`config.mk`:
```
export PLATFORM = asap7
export DESIGN_NAME = uart_tx
export DESIGN_NICKNAME = d
export VERILOG_FILES = /design/src/rtl/uart_pkg.sv /design/src/rtl/uart_tx_bit_timer.sv /design/src/rtl/uart_tx.sv
export SDC_FILE = /design/constraint.sdc
export NUM_CORES = 1
export LEC_CHECK = 0
export BUFFER_PORTS_ARGS = -buffer_cell BUFx2_ASAP7_75t_R
export CORE_ASPECT_RATIO = 1.5
export CORE_MARGIN = 2
export CORE_UTILIZATION = 38
export CORNER = BC
export CTS_CLUSTER_DIAMETER = 20
export DETAILED_ROUTE_END_ITERATION = 10
export PLACE_DENSITY_LB_ADDON = 0.15
export SYNTH_ARGS = -nofsm -noshare
export SYNTH_HDL_FRONTEND = slang
export SYNTH_SLANG_ARGS = --single-unit
```
`constraint.sdc`:
```
# times in ps, capacitances in fF
create_clock -name clk_i -period 195 [get_ports clk_i]
set_input_delay 19.5 -clock clk_i [delete_from_list [all_inputs] [get_ports clk_i]]
set_output_delay 19.5 -clock clk_i [all_outputs]
set_load 2 [all_outputs]
```
`src/rtl/uart_pkg.sv`:
```
`default_nettype none
// ============================================================================
//  Module  : uart_pkg
//  Purpose : Shared types, defaults and helpers for the UART transmit path.
//            - uart_tx_state_t : transmitter FSM state encoding
//            - DEFAULT_*       : default frame timing / payload width
//            - even_parity()   : XOR reduction used for the optional parity bit
//  Rev     : 1.0  initial release
// ============================================================================
package uart_pkg;

    typedef enum logic [2:0] {
        IDLE   = 3'd0,
        START  = 3'd1,
        DATA   = 3'd2,
        PARITY = 3'd3,
        STOP   = 3'd4
    } uart_tx_state_t;

    localparam int DEFAULT_CLKS_PER_BIT = 10;
    localparam int DEFAULT_DATA_BITS    = 8;

    // Widest payload the parity helper accepts; narrower payloads are
    // zero-extended by the caller, which leaves the XOR unchanged.
    localparam int PARITY_MAX_BITS      = 32;

    function automatic logic even_parity(input logic [PARITY_MAX_BITS-1:0] data);
        return ^data;
    endfunction

endpackage
`default_nettype wire

```
`src/rtl/uart_tx_bit_timer.sv`:
```
`default_nettype none
// ============================================================================
//  Module  : uart_tx_bit_timer
//  Purpose : Modulo-COUNT_MAX counter with clear, enable and rollover flag.
//            Used twice by uart_tx: once as the per-bit cycle timer and once
//            as the data-bit index counter.
//  Ports   : clk_i       system clock, rising edge
//            n_rst_i     synchronous active-low reset
//            clr_i       force count to 0 (has priority over en_i)
//            en_i        advance the count by one this cycle
//            rollover_o  high while en_i is set and the count is at its last
//                        value; the count wraps to 0 on that edge
//  Rev     : 1.0  initial release
// ============================================================================
module uart_tx_bit_timer #(
    parameter int COUNT_MAX = 10
) (
    input  logic clk_i,
    input  logic n_rst_i,
    input  logic clr_i,
    input  logic en_i,
    output logic rollover_o
);

    localparam int            c_cw   = (COUNT_MAX > 1) ? $clog2(COUNT_MAX) : 1;
    localparam logic [c_cw-1:0] c_last = c_cw'(COUNT_MAX - 1);

    logic [c_cw-1:0] count_q;
    logic [c_cw-1:0] count_d;
    logic            w_at_last;

    assign w_at_last  = (count_q == c_last);
    assign rollover_o = en_i & w_at_last;

    always_comb begin
        count_d = count_q;
        if (clr_i) begin
            count_d = '0;
        end else if (en_i) begin
            count_d = w_at_last ? '0 : (count_q + c_cw'(1));
        end
    end

    always_ff @(posedge clk_i) begin
        if (!n_rst_i) begin
            count_q <= '0;
        end else begin
            count_q <= count_d;
        end
    end

endmodule
`default_nettype wire

```
`src/rtl/uart_tx.sv`:
```
`default_nettype none
// ============================================================================
//  Module  : uart_tx
//  Purpose : Asynchronous serial transmitter. Frame = 1 start bit (0),
//            DATA_BITS data bits LSB first, optional even parity bit,
//            1 stop bit (1). Every non-idle bit lasts CLKS_PER_BIT cycles.
//  Ports   : clk_i         system clock, rising edge
//            n_rst_i       synchronous active-low reset
//            tx_data_i     payload, captured when tx_start_i is accepted
//            tx_start_i    request strobe, accepted only while idle
//            tx_busy_o     high while a frame is in progress
//            tx_done_o     one-cycle pulse once the stop bit completes
//            serial_out_o  serial line, idle high, registered
//  Config  : UART_TX_PARITY_EN  when defined, an even-parity bit is inserted
//            between the last data bit and the stop bit.
//  Rev     : 1.0  initial release
// ============================================================================
module uart_tx
    import uart_pkg::*;
#(
    parameter int CLKS_PER_BIT = DEFAULT_CLKS_PER_BIT,
    parameter int DATA_BITS    = DEFAULT_DATA_BITS
) (
    input  logic                 clk_i,
    input  logic                 n_rst_i,
    input  logic [DATA_BITS-1:0] tx_data_i,
    input  logic                 tx_start_i,
    output logic                 tx_busy_o,
    output logic                 tx_done_o,
    output logic                 serial_out_o
);

    uart_tx_state_t       state_q,  state_d;
    logic [DATA_BITS-1:0] shreg_q,  shreg_d;
    logic                 serial_q, serial_d;
    logic                 busy_q,   busy_d;
    logic                 done_q,   done_d;

    logic w_bit_tick;   // last cycle of the current bit period
    logic w_last_bit;   // last cycle of the final data bit
    logic w_timer_clr;
    logic w_timer_en;
    logic w_idx_clr;
    logic w_idx_en;

    // The cycle timer free-runs in every non-idle state and sits at 0 in
    // IDLE, so the first bit after acceptance gets its full period.
    assign w_timer_clr = (state_q == IDLE);
    assign w_timer_en  = (state_q != IDLE);

    uart_tx_bit_timer #(
        .COUNT_MAX (CLKS_PER_BIT)
    ) u_bit_timer (
        .clk_i      (clk_i),
        .n_rst_i    (n_rst_i),
        .clr_i      (w_timer_clr),
        .en_i       (w_timer_en),
        .rollover_o (w_bit_tick)
    );

    // The index counter only steps at bit boundaries inside DATA, so its
    // rollover marks the end of the final data bit.
    assign w_idx_clr = (state_q != DATA);
    assign w_idx_en  = (state_q == DATA) & w_bit_tick;

    uart_tx_bit_timer #(
        .COUNT_MAX (DATA_BITS)
    ) u_bit_index (
        .clk_i      (clk_i),
        .n_rst_i    (n_rst_i),
        .clr_i      (w_idx_clr),
        .en_i       (w_idx_en),
        .rollover_o (w_last_bit)
    );

`ifdef UART_TX_PARITY_EN
    // Parity is computed once from the accepted byte, since the shift
    // register has been consumed by the time the parity bit is sent.
    logic parity_q, parity_d;

    always_comb begin
        parity_d = parity_q;
        if ((state_q == IDLE) && tx_start_i) begin
            parity_d = even_parity(PARITY_MAX_BITS'(tx_data_i));
        end
    end

    always_ff @(posedge clk_i) begin
        if (!n_rst_i) begin
            parity_q <= 1'b0;
        end else begin
            parity_q <= parity_d;
        end
    end
`endif

    // Next-state logic. Outputs are decoded from the next state so that the
    // registered line changes on the same edge as the state itself.
    always_comb begin
        state_d = state_q;
        shreg_d = shreg_q;
        done_d  = 1'b0;

        case (state_q)
            IDLE: begin
                if (tx_start_i) begin
                    state_d = START;
                    shreg_d = tx_data_i;
                end
            end
            START: begin
                if (w_bit_tick) begin
                    state_d = DATA;
                end
            end
            DATA: begin
                if (w_bit_tick) begin
                    shreg_d = shreg_q >> 1;
                    if (w_last_bit) begin
`ifdef UART_TX_PARITY_EN
                        state_d = PARITY;
`else
                        state_d = STOP;
`endif
                    end
                end
            end
`ifdef UART_TX_PARITY_EN
            PARITY: begin
                if (w_bit_tick) begin
                    state_d = STOP;
                end
            end
`endif
            STOP: begin
                if (w_bit_tick) begin
                    state_d = IDLE;
                    done_d  = 1'b1;
                end
            end
            default: begin
                state_d = IDLE;
            end
        endcase

        case (state_d)
            START:   serial_d = 1'b0;
            DATA:    serial_d = shreg_d[0];
`ifdef UART_TX_PARITY_EN
            PARITY:  serial_d = parity_q;
`endif
            default: serial_d = 1'b1;
        endcase

        busy_d = (state_d != IDLE);
    end

    always_ff @(posedge clk_i) begin
        if (!n_rst_i) begin
            state_q  <= IDLE;
            shreg_q  <= '0;
            serial_q <= 1'b1;
            busy_q   <= 1'b0;
            done_q   <= 1'b0;
        end else begin
            state_q  <= state_d;
            shreg_q  <= shreg_d;
            serial_q <= serial_d;
            busy_q   <= busy_d;
            done_q   <= done_d;
        end
    end

    assign serial_out_o = serial_q;
    assign tx_busy_o    = busy_q;
    assign tx_done_o    = done_q;

endmodule
`default_nettype wire

```
Word-level counts from Yosys, hierarchy flattened --
Index checks and enable logic that the tools add are counted.
Storage, ports and cells: word-level logic and storage cells 45, output and inout port bits 3, register bits 21, input port bits 11
Operators by class: reduce and logical (&&, ||, !) cells 8, $add $sub $neg 2, bitwise operators 4, eq/ne operators 10, mux-type cells 13
Operators by type and width (number):
- 2-to-1 mux 3 bit | 6
- 2-to-1 mux 8 bit | 2
- one-hot mux 8 bit (2 select lines) | 1
- one-hot mux 3 bit (4 select lines) | 1
- equality test 3 x 1 -> 1 bit, second input constant | 2
- equality test 3 x 2 -> 1 bit, second input constant | 2
- equality test 3 bit, second input constant | 2
- nonzero test 3 bit | 2
- adder 4 x 1 -> 4 bit, second input constant | 1
- equality test 4 bit, second input constant | 1
- 2-to-1 mux 4 bit | 1
- inequality test 2 bit, second input constant | 2
- OR reduction 2 bit | 2
- adder 3 x 1 -> 3 bit, second input constant | 1
- AND 1 bit | 3
- zero test 3 bit | 1
- inequality test 3 x 2 -> 1 bit, second input constant | 1
- AND reduction 3 bit | 1
- one-hot mux 1 bit (2 select lines) | 1
- AND reduction 2 bit | 1
- nonzero test 2 bit | 1
- 2-to-1 mux 1 bit | 1
- NOT 1 bit | 1

Depth between registers and ports, before layout --
Gate-level depths: netlist of the first run.
word-level depth 9, mapped depth 6, mapped depth without buffers 5

Cells and area by module --
A second synthesis of the first run with hierarchy kept.
Second synthesis, totals: cells, all modules 129, area total of the unflattened synthesis 15.892 µm²
By module, submodules not included:
- uart_tx | instances 1, cells an instance 85, sequential area each 4.082 µm², area each 10.498 µm²
- uart_tx_bit_timer at u_bit_timer | instances 1, cells an instance 26, sequential area each 1.166 µm², area each 3.222 µm²
- uart_tx_bit_timer at u_bit_index | instances 1, cells an instance 18, sequential area each 0.875 µm², area each 2.172 µm²

Worst setup path after synthesis of the first run --
Ideal clock, no wire load.
path type register to register, start reg u_bit_timer.count_q[1], end reg u_bit_index.count_q[1], data required time 180.1 ps, stages on the path, launching flop included 6, data arrival time 155.3 ps, library setup time 14.9 ps, clock period less this slack 170.2 ps, buffers on the path 0, slack 24.8 ps, path through DFFHQNx1 INVx2 OR4x2 OR3x1 XOR2x2 AND2x4
On the way: cells in the longest elaborated chain, start to end 3
RTL lines:
- from (decl) | RTL line uart_tx_bit_timer.sv:28 | logic [c_cw-1:0] count_q;
- from (signal assigned) | RTL line uart_tx_bit_timer.sv:48 | count_q <= count_d;
- equality test 4 bit | RTL line uart_tx_bit_timer.sv:32 | assign w_at_last = (count_q == c_last);
- AND 1 bit | RTL line uart_tx_bit_timer.sv:33 | assign rollover_o = en_i & w_at_last;
- AND 1 bit | RTL line uart_tx.sv:64 | assign w_idx_en = (state_q == DATA) & w_bit_tick;
- to (signal assigned) | RTL line uart_tx_bit_timer.sv:48
- to (decl) | RTL line uart_tx_bit_timer.sv:28
No other way between the ends. A chain may end at the register's enable or synchronous reset.

Worst setup path after layout of the first run --
start reg u_bit_timer.count_q[0], end reg serial_q (netlist: serial_out_o)
On the way: cells in the longest elaborated chain, start to end 9, elaborated cells between the ends (all ways) 14, classes of those cells eq/ne (3); mux (8); bitwise (3)
RTL lines:
- equality test 4 bit * | RTL line uart_tx_bit_timer.sv:32
- AND 1 bit * | RTL line uart_tx_bit_timer.sv:33
- AND 1 bit | RTL line uart_tx.sv:64
- AND 1 bit | RTL line uart_tx_bit_timer.sv:33
- 2-to-1 mux 3 bit | RTL line uart_tx.sv:119 | if (w_last_bit) begin
- 2-to-1 mux 3 bit | RTL line uart_tx.sv:117 | if (w_bit_tick) begin
- one-hot mux 3 bit (4 select lines) | RTL line uart_tx.sv:104 | case (state_q)
- equality test 3 x 2 -> 1 bit / equality test 3 x 1 -> 1 bit (equally long branches) | RTL line uart_tx.sv:146 | case (state_d)
- one-hot mux 1 bit (2 select lines) * | RTL line uart_tx.sv:146
- to (signal assigned) | RTL line uart_tx.sv:168 | serial_q <= serial_d;
- to (decl) | RTL line uart_tx.sv:35 | logic serial_q, serial_d;
Mark *: on every way between the ends. The rest lies on a longest branch, timed or not. The select of a mux whose other input is x is not followed.

==> results of run 1 <==
layer usage:
layer  up-vias  wire (µm)  track usage, %
M4           9         27            1.85
M5           0         11            1.57
M6           0          0               0
M2         495         95            6.17
M1         410          -               -
M7           -          0               0
M3          40        124            6.09
flip-flops by register name, indices dropped and copies added, names as in the netlist:
name                 count
tx_done_o                1
tx_busy_o                1
u_bit_index.count_q      3
serial_out_o             1
u_bit_timer.count_q      4
state_q                  3
shreg_q                  8
metrics by stage:
| step | hold WS [ps] | power [mW] | utilization, % | std cells |
|---|---|---|---|---|
| floorplan | 22.3 | 0.209 | - | 113 |
| global placement | 37.8 | 0.217 | 45.9 | 177 |
| detailed placement | 38.2 | 0.217 | 45.9 | 177 |
| CTS | 8.46 | 0.291 | 46.9 | 182 |
| global route | 8.12 | 0.298 | 46.9 | 182 |
| finish | 9.17 | 0.289 | 46.9 | 182 |
cell usage in the layout (no fill, tap or decap), drive strengths merged:
cell    count
OR4         1
AOI21       2
INV        21
XOR2        2
AND3        9
AO22        1
NOR2        8
AO21        6
OA21        9
AOI211      1
OR3         6
BUF        19
OAI21       1
DFFHQN     21
AND4        2
NAND2       2
AND2        9
AO221       1
AO32        7
kinds of logic (layout without fill, tap and decap cells):
family / count (synthesis) / in the layout / share of synthesized area [%]
buffers and inverters: 25 / 40 / 9.42
xor gates and xnor gates: 2 / 2 / 2.23
DFF: 21 / 21 / 42.6
and+or+nand+nor: 37 / 37 / 24.5
AOI/OAI and AO/OA: 28 / 28 / 21.3
power by group through the flow:
stage | clock network (mW) | logic [mW] | registers, mW
after floorplan | 0 | 0.0286 | 0.180
after global placement | 0 | 0.0364 | 0.180
after detailed placement | 0 | 0.0364 | 0.180
after CTS | 0.0799 | 0.0370 | 0.174
after global routing | 0.0849 | 0.0388 | 0.175
final | 0.0783 | 0.0366 | 0.174
repair_timing:
item / in CTS / in global routing
hold buffers: 1 / 0
setup endpoints to repair: 0 / 0
endpoints found under the hold margin: 1 / 0
area by class of cell:
cell class / count / area (µm²)
flip-flops and latches: 21 / 6.12
well taps: 54 / 1.57
fillers: 201 / 19.2
repair buffers: 15 / 1.11
clock buffers: 4 / 0.292
inverters: 21 / 0.977
multi-input cells: 67 / 6.91
worst max-delay path by stage:
stage | cells past startpoint | slack [ps] | startpoint | end
finish | 5 | 15 | u_bit_timer.count_q[0] | serial_out_o
global route | 5 | 7 | u_bit_timer.count_q[0] | shreg_q[1]
CTS | 5 | 15 | u_bit_timer.count_q[0] | shreg_q[1]
detailed placement | 5 | 14 | u_bit_timer.count_q[0] | shreg_q[1]
global placement | 5 | 16 | u_bit_timer.count_q[0] | shreg_q[5]
floorplan | 5 | 25 | u_bit_timer.count_q[1] | u_bit_index.count_q[1]
worst reg2reg max path, stage delays in order (launching register included):
cell,delay [ps]
DFFHQNx1,56
INVx3,12
AND4x1,44
AND2x4,22
AO221x1,23
OA21x2,17
==> impl_metrics.yaml, run 1 <==
status:
  status: "finished clean"
global_routing:
  overflow: 0
  grt_pass1_wl_um: 421
  grt_max_degree: 15
  track_usage_pct: 3.20
  grt_pass1_vias: 910
power_and_ir_drop:
  ir_worst_vdd_v: 0.00355
  internal_power_uw: 216
  power.net_switching_uw: 73.1
  p_sw_share_pct: 25.3
  p_per_area_nw_per_um2: 17000
  leakagePower_nw: 9.58
  seqPwrFrac_pct: 60.2
  clkPwrFrac_pct: 27.1
  p_comb_share_pct: 12.7
logic_synthesis:
  yosysWarnings: 1
  yosysSeqAreaShare_pct: 42.6
  synth_area_leader_cell: "DFFHQNx1"
  ys_dominant_reg_cell: "DFFHQNx1"
  syn-cell-area_um2: 14.4
  netlist.area_leader.share_pct: 42.6
  yosysUniqueCellTypes: 25
  avgSynthCellArea_um2: 0.127
  synth.top_cells.by_count: "DFFHQNx1, INVx1, OA21x2, AND3x1, NOR2x1"
  postSynthRegisterBits: 21
  syn_nets: 124
  synthTopCellsByArea: "DFFHQNx1, OA21x2, AO32x1"
  syn_inst: 113
  synth.most_common_cell: "DFFHQNx1"
  async_reset_ff_share_pct: 0
routing:
  drt_iter0_drc: 19
  ant_nets: 0
  first_pass_iters: 2
  vias: 954
  drt_wl_total_um: 259
  vias_per_cell: 5.24
  drc: 0
  avgRoutedWirePerCell_um: 1.42
clock_network:
  cts-buffers-inserted: 3
  clk-insertion-delay-late_ps: 35
  cts-htree-levels: 1
  cts_tree: "done"
  cts_setup_buffers: 0
  cts-resized-gates: 0
  clockBufferDepth: 2
  cts.sinks: 21
  clk_pin_slew_worst_paths_ps: 26
  ctsRootBufferMaster: "BUFx2"
floorplan:
  rows: 27
  fp.dieH_um: 11.5
  dieArea_um2: 104
  die_w_um: 9.02
  start_util_pct: 39.7
  coreArea_um2: 36.2
  num_io_pins: 14
worst_setup_path:
  crit_path_end_kind: "flip-flop"
  slowest_stage: "DFFHQNx1"
  required_ps: 223
  crit_family: "simple AND/OR/NAND/NOR gates"
  r2r-end: "serial_out_o"
  start_kind: "flip-flop"
  worst_ep_arrival_time_ps: 209
  reg2reg_slack_ps: 15
  slowest_delay_ps: 56
  path_max_fanout: 11
  reg2reg_depth: 5
  crit_type: "flip-flop to flip-flop"
  critPathBufInv: 1
  crit_chain: "INVx3, AND4x1, AND2x4, AO221x1, OA21x2"
  rr_startpoint: "u_bit_timer.count_q[0]"
place:
  io_buffer_count: 13
  pre_cts_ws_ps: 13.7
  dpl-instance-area_um2: 16.6
  hpwl_um: 202
  gp_congestion: 0.555
hold_path:
  hold_path_class: "input port to flip-flop"
  hp-start: "n_rst_i"
  whs_path_depth: 2
  holdPathEnd: "tx_done_o"
timing:
  finalHoldViolCount: 0
  fin_setup_tns_ps: 0
  finClkSkew_ps: 2.32
  layout_setup_ws_ps: 14.8
  worst_pin_slew_ps: 58.1
  max_slew_margin_pct: 81.8
  setup_viol: 0
  finalCritPeriodShare_pct: 92.4
  layout_min_cycle_time_ps: 180
  rsz0062_at_grt: "false"
  fmax_ghz: 5.55
  drv_slew: 0
cells_and_area:
  area_delta_synth_final_pct: 18.0
  drive_above_1_share_pct: 34.4
  diodes: 0
  final_nets: 140
  final_area_um2: 17.0
job:
  max_cap_violations: 0
Power figures use the tool's default switching activity.
==> inputs of run 2 (changes only) <==
SETUP_SLACK_MARGIN = 20.0   (was not set)
==> impl_metrics.yaml, run 2 (synthesis results as in run 1) <==
global_routing:
  grt_pass1_vias: 910
  track_usage_pct: 3.20
  overflow: 0
  grt_pass1_wl_um: 421
  grt_max_degree: 15
worst_setup_path:
  worst_ep_arrival_time_ps: 203
  crit_type: "flip-flop to flip-flop"
  reg2reg_depth: 5
  required_ps: 225
  cp-endpoint: "u_bit_index.count_q[1]"
  crit_path_end_kind: "flip-flop"
  rr_startpoint: "u_bit_timer.count_q[2]"
  path_max_fanout: 6
  critical_path.startpoint: "u_bit_timer.count_q[2]"
  start_kind: "flip-flop"
  r2r-end: "u_bit_index.count_q[1]"
  reg2reg_slack_ps: 22
timing:
  finalCritPeriodShare_pct: 88.5
  worst_pin_slew_ps: 40.2
  layout_min_cycle_time_ps: 173
  fmax_ghz: 5.79
  max_slew_margin_pct: 87.4
  rsz0062_at_grt: "true"
  setup_viol: 0
  fin_setup_tns_ps: 0
  finClkSkew_ps: 2.37
  drv_slew: 0
  finalHoldViolCount: 0
floorplan:
  coreArea_um2: 36.2
  rows: 27
  start_util_pct: 39.7
  die_w_um: 9.02
  fp.dieH_um: 11.5
  num_io_pins: 14
  dieArea_um2: 104
cells_and_area:
  largest_reg_flops: 8
  top_register: "shreg_q"
  diodes: 0
  post-route-util_pct: 47.3
  area_delta_synth_final_pct: 19.1
  layout_common_cells: "DFFHQNx1, INVx1, BUFx2, OA21x2"
  final_nets: 141
  drive_above_1_share_pct: 38.0
  multi_input_area_um2: 6.94
  seq_area_um2: 6.15
  reg_top3: "shreg_q (8), u_bit_timer.count_q (4)"
  layout_commonest_cell: "DFFHQNx1"
  fillCellCount: 201
routing:
  first_pass_iters: 2
  routed-wl-m3_um: 125
  ant_nets: 0
  m4_length_um: 28
  avgRoutedWirePerCell_um: 1.42
  drc: 0
  drt_wl_total_um: 260
  wl_m2_um: 94
  drt_iter0_drc: 15
  vias: 956
  dr.max_layer_used: "M5"
  vias_per_cell: 5.22
power_and_ir_drop:
  leakagePower_nw: 9.82
  p_per_area_nw_per_um2: 16900
  p_total_uw: 290
  ir_worst_vdd_v: 0.00354
clock_network:
  clockBufferDepth: 2
  clk-insertion-delay-late_ps: 35
  cts-buffers-inserted: 3
  cts-htree-levels: 1
  ctsRootBufferMaster: "BUFx2"
  clk_pin_slew_worst_paths_ps: 26
  cts.sinks: 21
  cts_tree: "done"
place:
  io_buffer_count: 13
  gp_congestion: 0.555
  hpwl_um: 202
hold_path:
  whs_path_depth: 2
  hold_path_class: "input port to flip-flop"
job:
  max_cap_violations: 0
status:
  status: "finished clean"
[run 2: cell count changes in the layout (fill, tap and decap cells not counted)]
cell      change
DFFHQNx2      +2
AO21x1        -1
AND4x1        -1
BUFx3         +1
AND4x2        +1
AO21x2        +1
DFFHQNx1      -2
[run 2: per-stage QoR]
| step | worst slack [ps] | hold slack [ps] | area [µm²] | std cells |
|---|---|---|---|---|
| finish | 22.4 | 9.44 | 17.1 | 183 |
| global route | 17.8 | 8.12 | 17.1 | 183 |
| CTS | 21.6 | 8.46 | 17.0 | 182 |
| detailed placement | 13.7 | 38.2 | 16.6 | 177 |
| global placement | 15.7 | 37.8 | 16.6 | 177 |
| floorplan | 24.8 | 22.3 | 14.4 | 113 |
[run 2: report_power, final]
group	total [mW]	switching (mW)	internal (mW)
logic	0.0375	0.0175	0.0200
registers	0.174	0.00505	0.169
clock network	0.0780	0.0505	0.0275
[run 2: timing repair]
item                                   4_1_cts  5_1_grt
pin swaps                                    0        1
gates cloned                                 0        0
endpoints found under the hold margin        1        0
gates resized for setup                      2        2
hold buffers                                 1        0
setup endpoints to repair                   10        7
setup buffers                                0        1
[run 2: how the worst min path moves through the flow]
stage	from	to
6_report	n_rst_i	tx_done_o
5_1_grt	tx_data_i[4]	shreg_q[4]
4_1_cts	n_rst_i	tx_done_o
3_5_place_dp	tx_data_i[7]	shreg_q[7]
3_3_place_gp	tx_data_i[7]	shreg_q[7]
2_1_floorplan	n_rst_i	shreg_q[7]
[run 2: per-layer routing]
metal	track usage, %	vias up
M1	-	412
M2	6.17	493
M3	6.09	42
M4	1.85	9
M5	1.57	0
M6	0	0
M7	0	-
[run 2: area by class of cell]
class	instances	area share, %
clock buffer	4	1.70
inverter	21	5.70
multi-input combinational	67	40.5
sequential	21	35.9
tap	54	9.19
timing repair buffer	16	6.98
[run 2: worst max-delay path, cell delays in order (launching register included)]
cell	delay, ps
DFFHQNx1	50
INVx2	11
OR4x2	39
OR3x1	27
XOR2x2	26
AND2x4	13
==> inputs of run 3 (changes only) <==
ABC_AREA = 1   (was not set)
REMOVE_ABC_BUFFERS = 1   (was not set)
==> impl_metrics.yaml, run 3 <==
worst_setup_path:
  cp-endpoint: "shreg_q[3]"
  path_max_fanout: 9
  crit_path_end_kind: "flip-flop"
  rr_startpoint: "state_q[0]"
  reg2reg_depth: 7
  r2r-end: "shreg_q[3]"
  critical_path.startpoint: "state_q[0]"
  crit_type: "flip-flop to flip-flop"
  reg2reg_slack_ps: 27
  cp.depth: 7
  required_ps: 219
  worst_ep_arrival_time_ps: 192
  critPathBufInv: 1
  start_kind: "flip-flop"
  crit_chain: "NAND2x1, NOR2x2, NAND2x2, INVx6, NOR2x2, NAND2x1, AOI21x1"
  slowest_delay_ps: 49
  crit_family: "simple AND/OR/NAND/NOR gates"
  slowest_stage: "DFFHQNx1"
cells_and_area:
  top_register: "shreg_q"
  layout.cells.non_filler: 216
  final_nets: 172
  diodes: 0
  fillCellCount: 224
  largest_reg_flops: 8
  drive_above_1_share_pct: 33.8
  reg_top3: "shreg_q (8), u_bit_timer.count_q (4)"
  area_delta_synth_final_pct: 25.4
  layout_common_cells: "INVx1, BUFx2, NAND2x1, DFFHQNx1"
  final_area_um2: 20.2
timing:
  layout_min_cycle_time_ps: 168
  fmax_ghz: 5.95
  setup_viol: 0
  finalCritPeriodShare_pct: 86.2
  fin_setup_tns_ps: 0
  layout_setup_ws_ps: 27.0
  max_slew_margin_pct: 87.1
  finClkSkew_ps: 2.66
  finalHoldViolCount: 0
  rsz0062_at_grt: "false"
  worst_pin_slew_ps: 41.3
  drv_slew: 0
clock_network:
  cts-buffers-inserted: 3
  clk_pin_slew_worst_paths_ps: 26
  cts-htree-levels: 1
  clockBufferDepth: 2
  clk-insertion-delay-late_ps: 35
  cts_tree: "done"
  ctsRootBufferMaster: "BUFx2"
  cts.sinks: 21
routing:
  avgRoutedWirePerCell_um: 1.19
  vias_per_cell: 4.72
  drt_wl_total_um: 258
  vias: 1020
  first_pass_iters: 2
  dr.max_layer_used: "M5"
  ant_nets: 0
  drt_iter0_drc: 27
  wl_m2_um: 100
  routed-wl-m3_um: 134
  drc: 0
  m4_length_um: 16
floorplan:
  rows: 28
  die_w_um: 9.31
  coreArea_um2: 39.6
  start_util_pct: 40.6
  num_io_pins: 14
  dieArea_um2: 111
  fp.dieH_um: 12.0
hold_path:
  hp-start: "n_rst_i"
  hold_path_class: "input port to flip-flop"
power_and_ir_drop:
  p_per_area_nw_per_um2: 14800
  leakagePower_nw: 12.2
  ir_worst_vdd_v: 0.00538
logic_synthesis:
  async_reset_ff_share_pct: 0
  syn_inst: 129
  yosysUniqueCellTypes: 23
  avgSynthCellArea_um2: 0.125
  syn-cell-area_um2: 16.1
  ys_dominant_reg_cell: "DFFHQNx1"
  postSynthRegisterBits: 21
  yosysSeqAreaShare_pct: 38.0
  synth_area_leader_cell: "DFFHQNx1"
  yosysWarnings: 1
  synth.most_common_cell: "INVx1"
  synth.top_cells.by_count: "INVx1, DFFHQNx1, NAND2x1, AOI21x1, NOR2x1"
  synthTopCellsByArea: "DFFHQNx1, NAND2x1, AOI21x1"
  netlist.area_leader.share_pct: 38.0
global_routing:
  grt_max_degree: 12
  grt_pass1_vias: 1018
  grt_pass1_wl_um: 427
  overflow: 0
  track_usage_pct: 2.89
place:
  pre_cts_ws_ps: 20.3
  dpl.cell_count: 200
  hpwl_um: 215
  dpl-instance-area_um2: 18.9
  gp_congestion: 0.497
  io_buffer_count: 13
status:
  status: "finished clean"
job:
  max_cap_violations: 0
## run 3: stage by stage
step	hold WS [ps]	utilization, %	power (mW)
after floorplan	18.6	-	0.212
after global placement	36.6	47.6	0.223
after detailed placement	36.9	47.6	0.224
after CTS	4.10	50.3	0.300
after global routing	3.30	51.0	0.306
final	4.97	51.0	0.298
## run 3: worst min-delay path by stage
stage,end,slack (ps),cells after the start
6_report,state_q[2],5,3
5_1_grt,tx_done_o,3,2
4_1_cts,state_q[2],4,3
3_5_place_dp,u_bit_index.count_q[1],37,1
3_3_place_gp,u_bit_index.count_q[1],37,1
2_1_floorplan,state_q[2],19,2
## run 3: area by class of cell
cell class	instances	area, µm²	share of cell area [%]
Multi-Input combinational cell	78	8.44	41.8
Sequential cell	21	6.14	30.4
Timing Repair Buffer	29	2.30	11.4
Tap cell	56	1.63	8.09
Inverter	28	1.37	6.79
Clock buffer	4	0.292	1.45
## run 3: power by group
part           total, mW  switching (mW)  internal (mW)
combinational     0.0479          0.0275         0.0203
sequential         0.173         0.00359          0.169
clock             0.0778          0.0503         0.0275
total              0.298          0.0814          0.217
## run 3: kinds of logic after synthesis
| family | Yosys count | share of synthesized area [%] |
|---|---|---|
| AO/OA/AOI/OAI | 26 | 19.8 |
| flip-flops | 21 | 38.0 |
| buffers and inverters | 30 | 9.51 |
| AND/OR/NAND/NOR | 52 | 32.6 |
## run 3: metal layers
layer | GRT usage [%] | up-vias
M7 | 0 | -
M6 | 0 | 0
M5 | 1.16 | 0
M4 | 1.37 | 8
M3 | 6.05 | 27
M2 | 5.41 | 525
M1 | - | 460
## run 3: worst min-delay path: stages
cell and delay, ps:
BUFx2 18, OAI21x1 9, INVx1 6
## run 3: timing repair
item | CTS | global route
hold buffers | 7 | 0
setup endpoints to repair | 7 | 7
pin swaps | 1 | 2
endpoints found under the hold margin | 7 | 0
gates resized for setup | 1 | 0
setup buffers | 2 | 3
cloned | 0 | 0
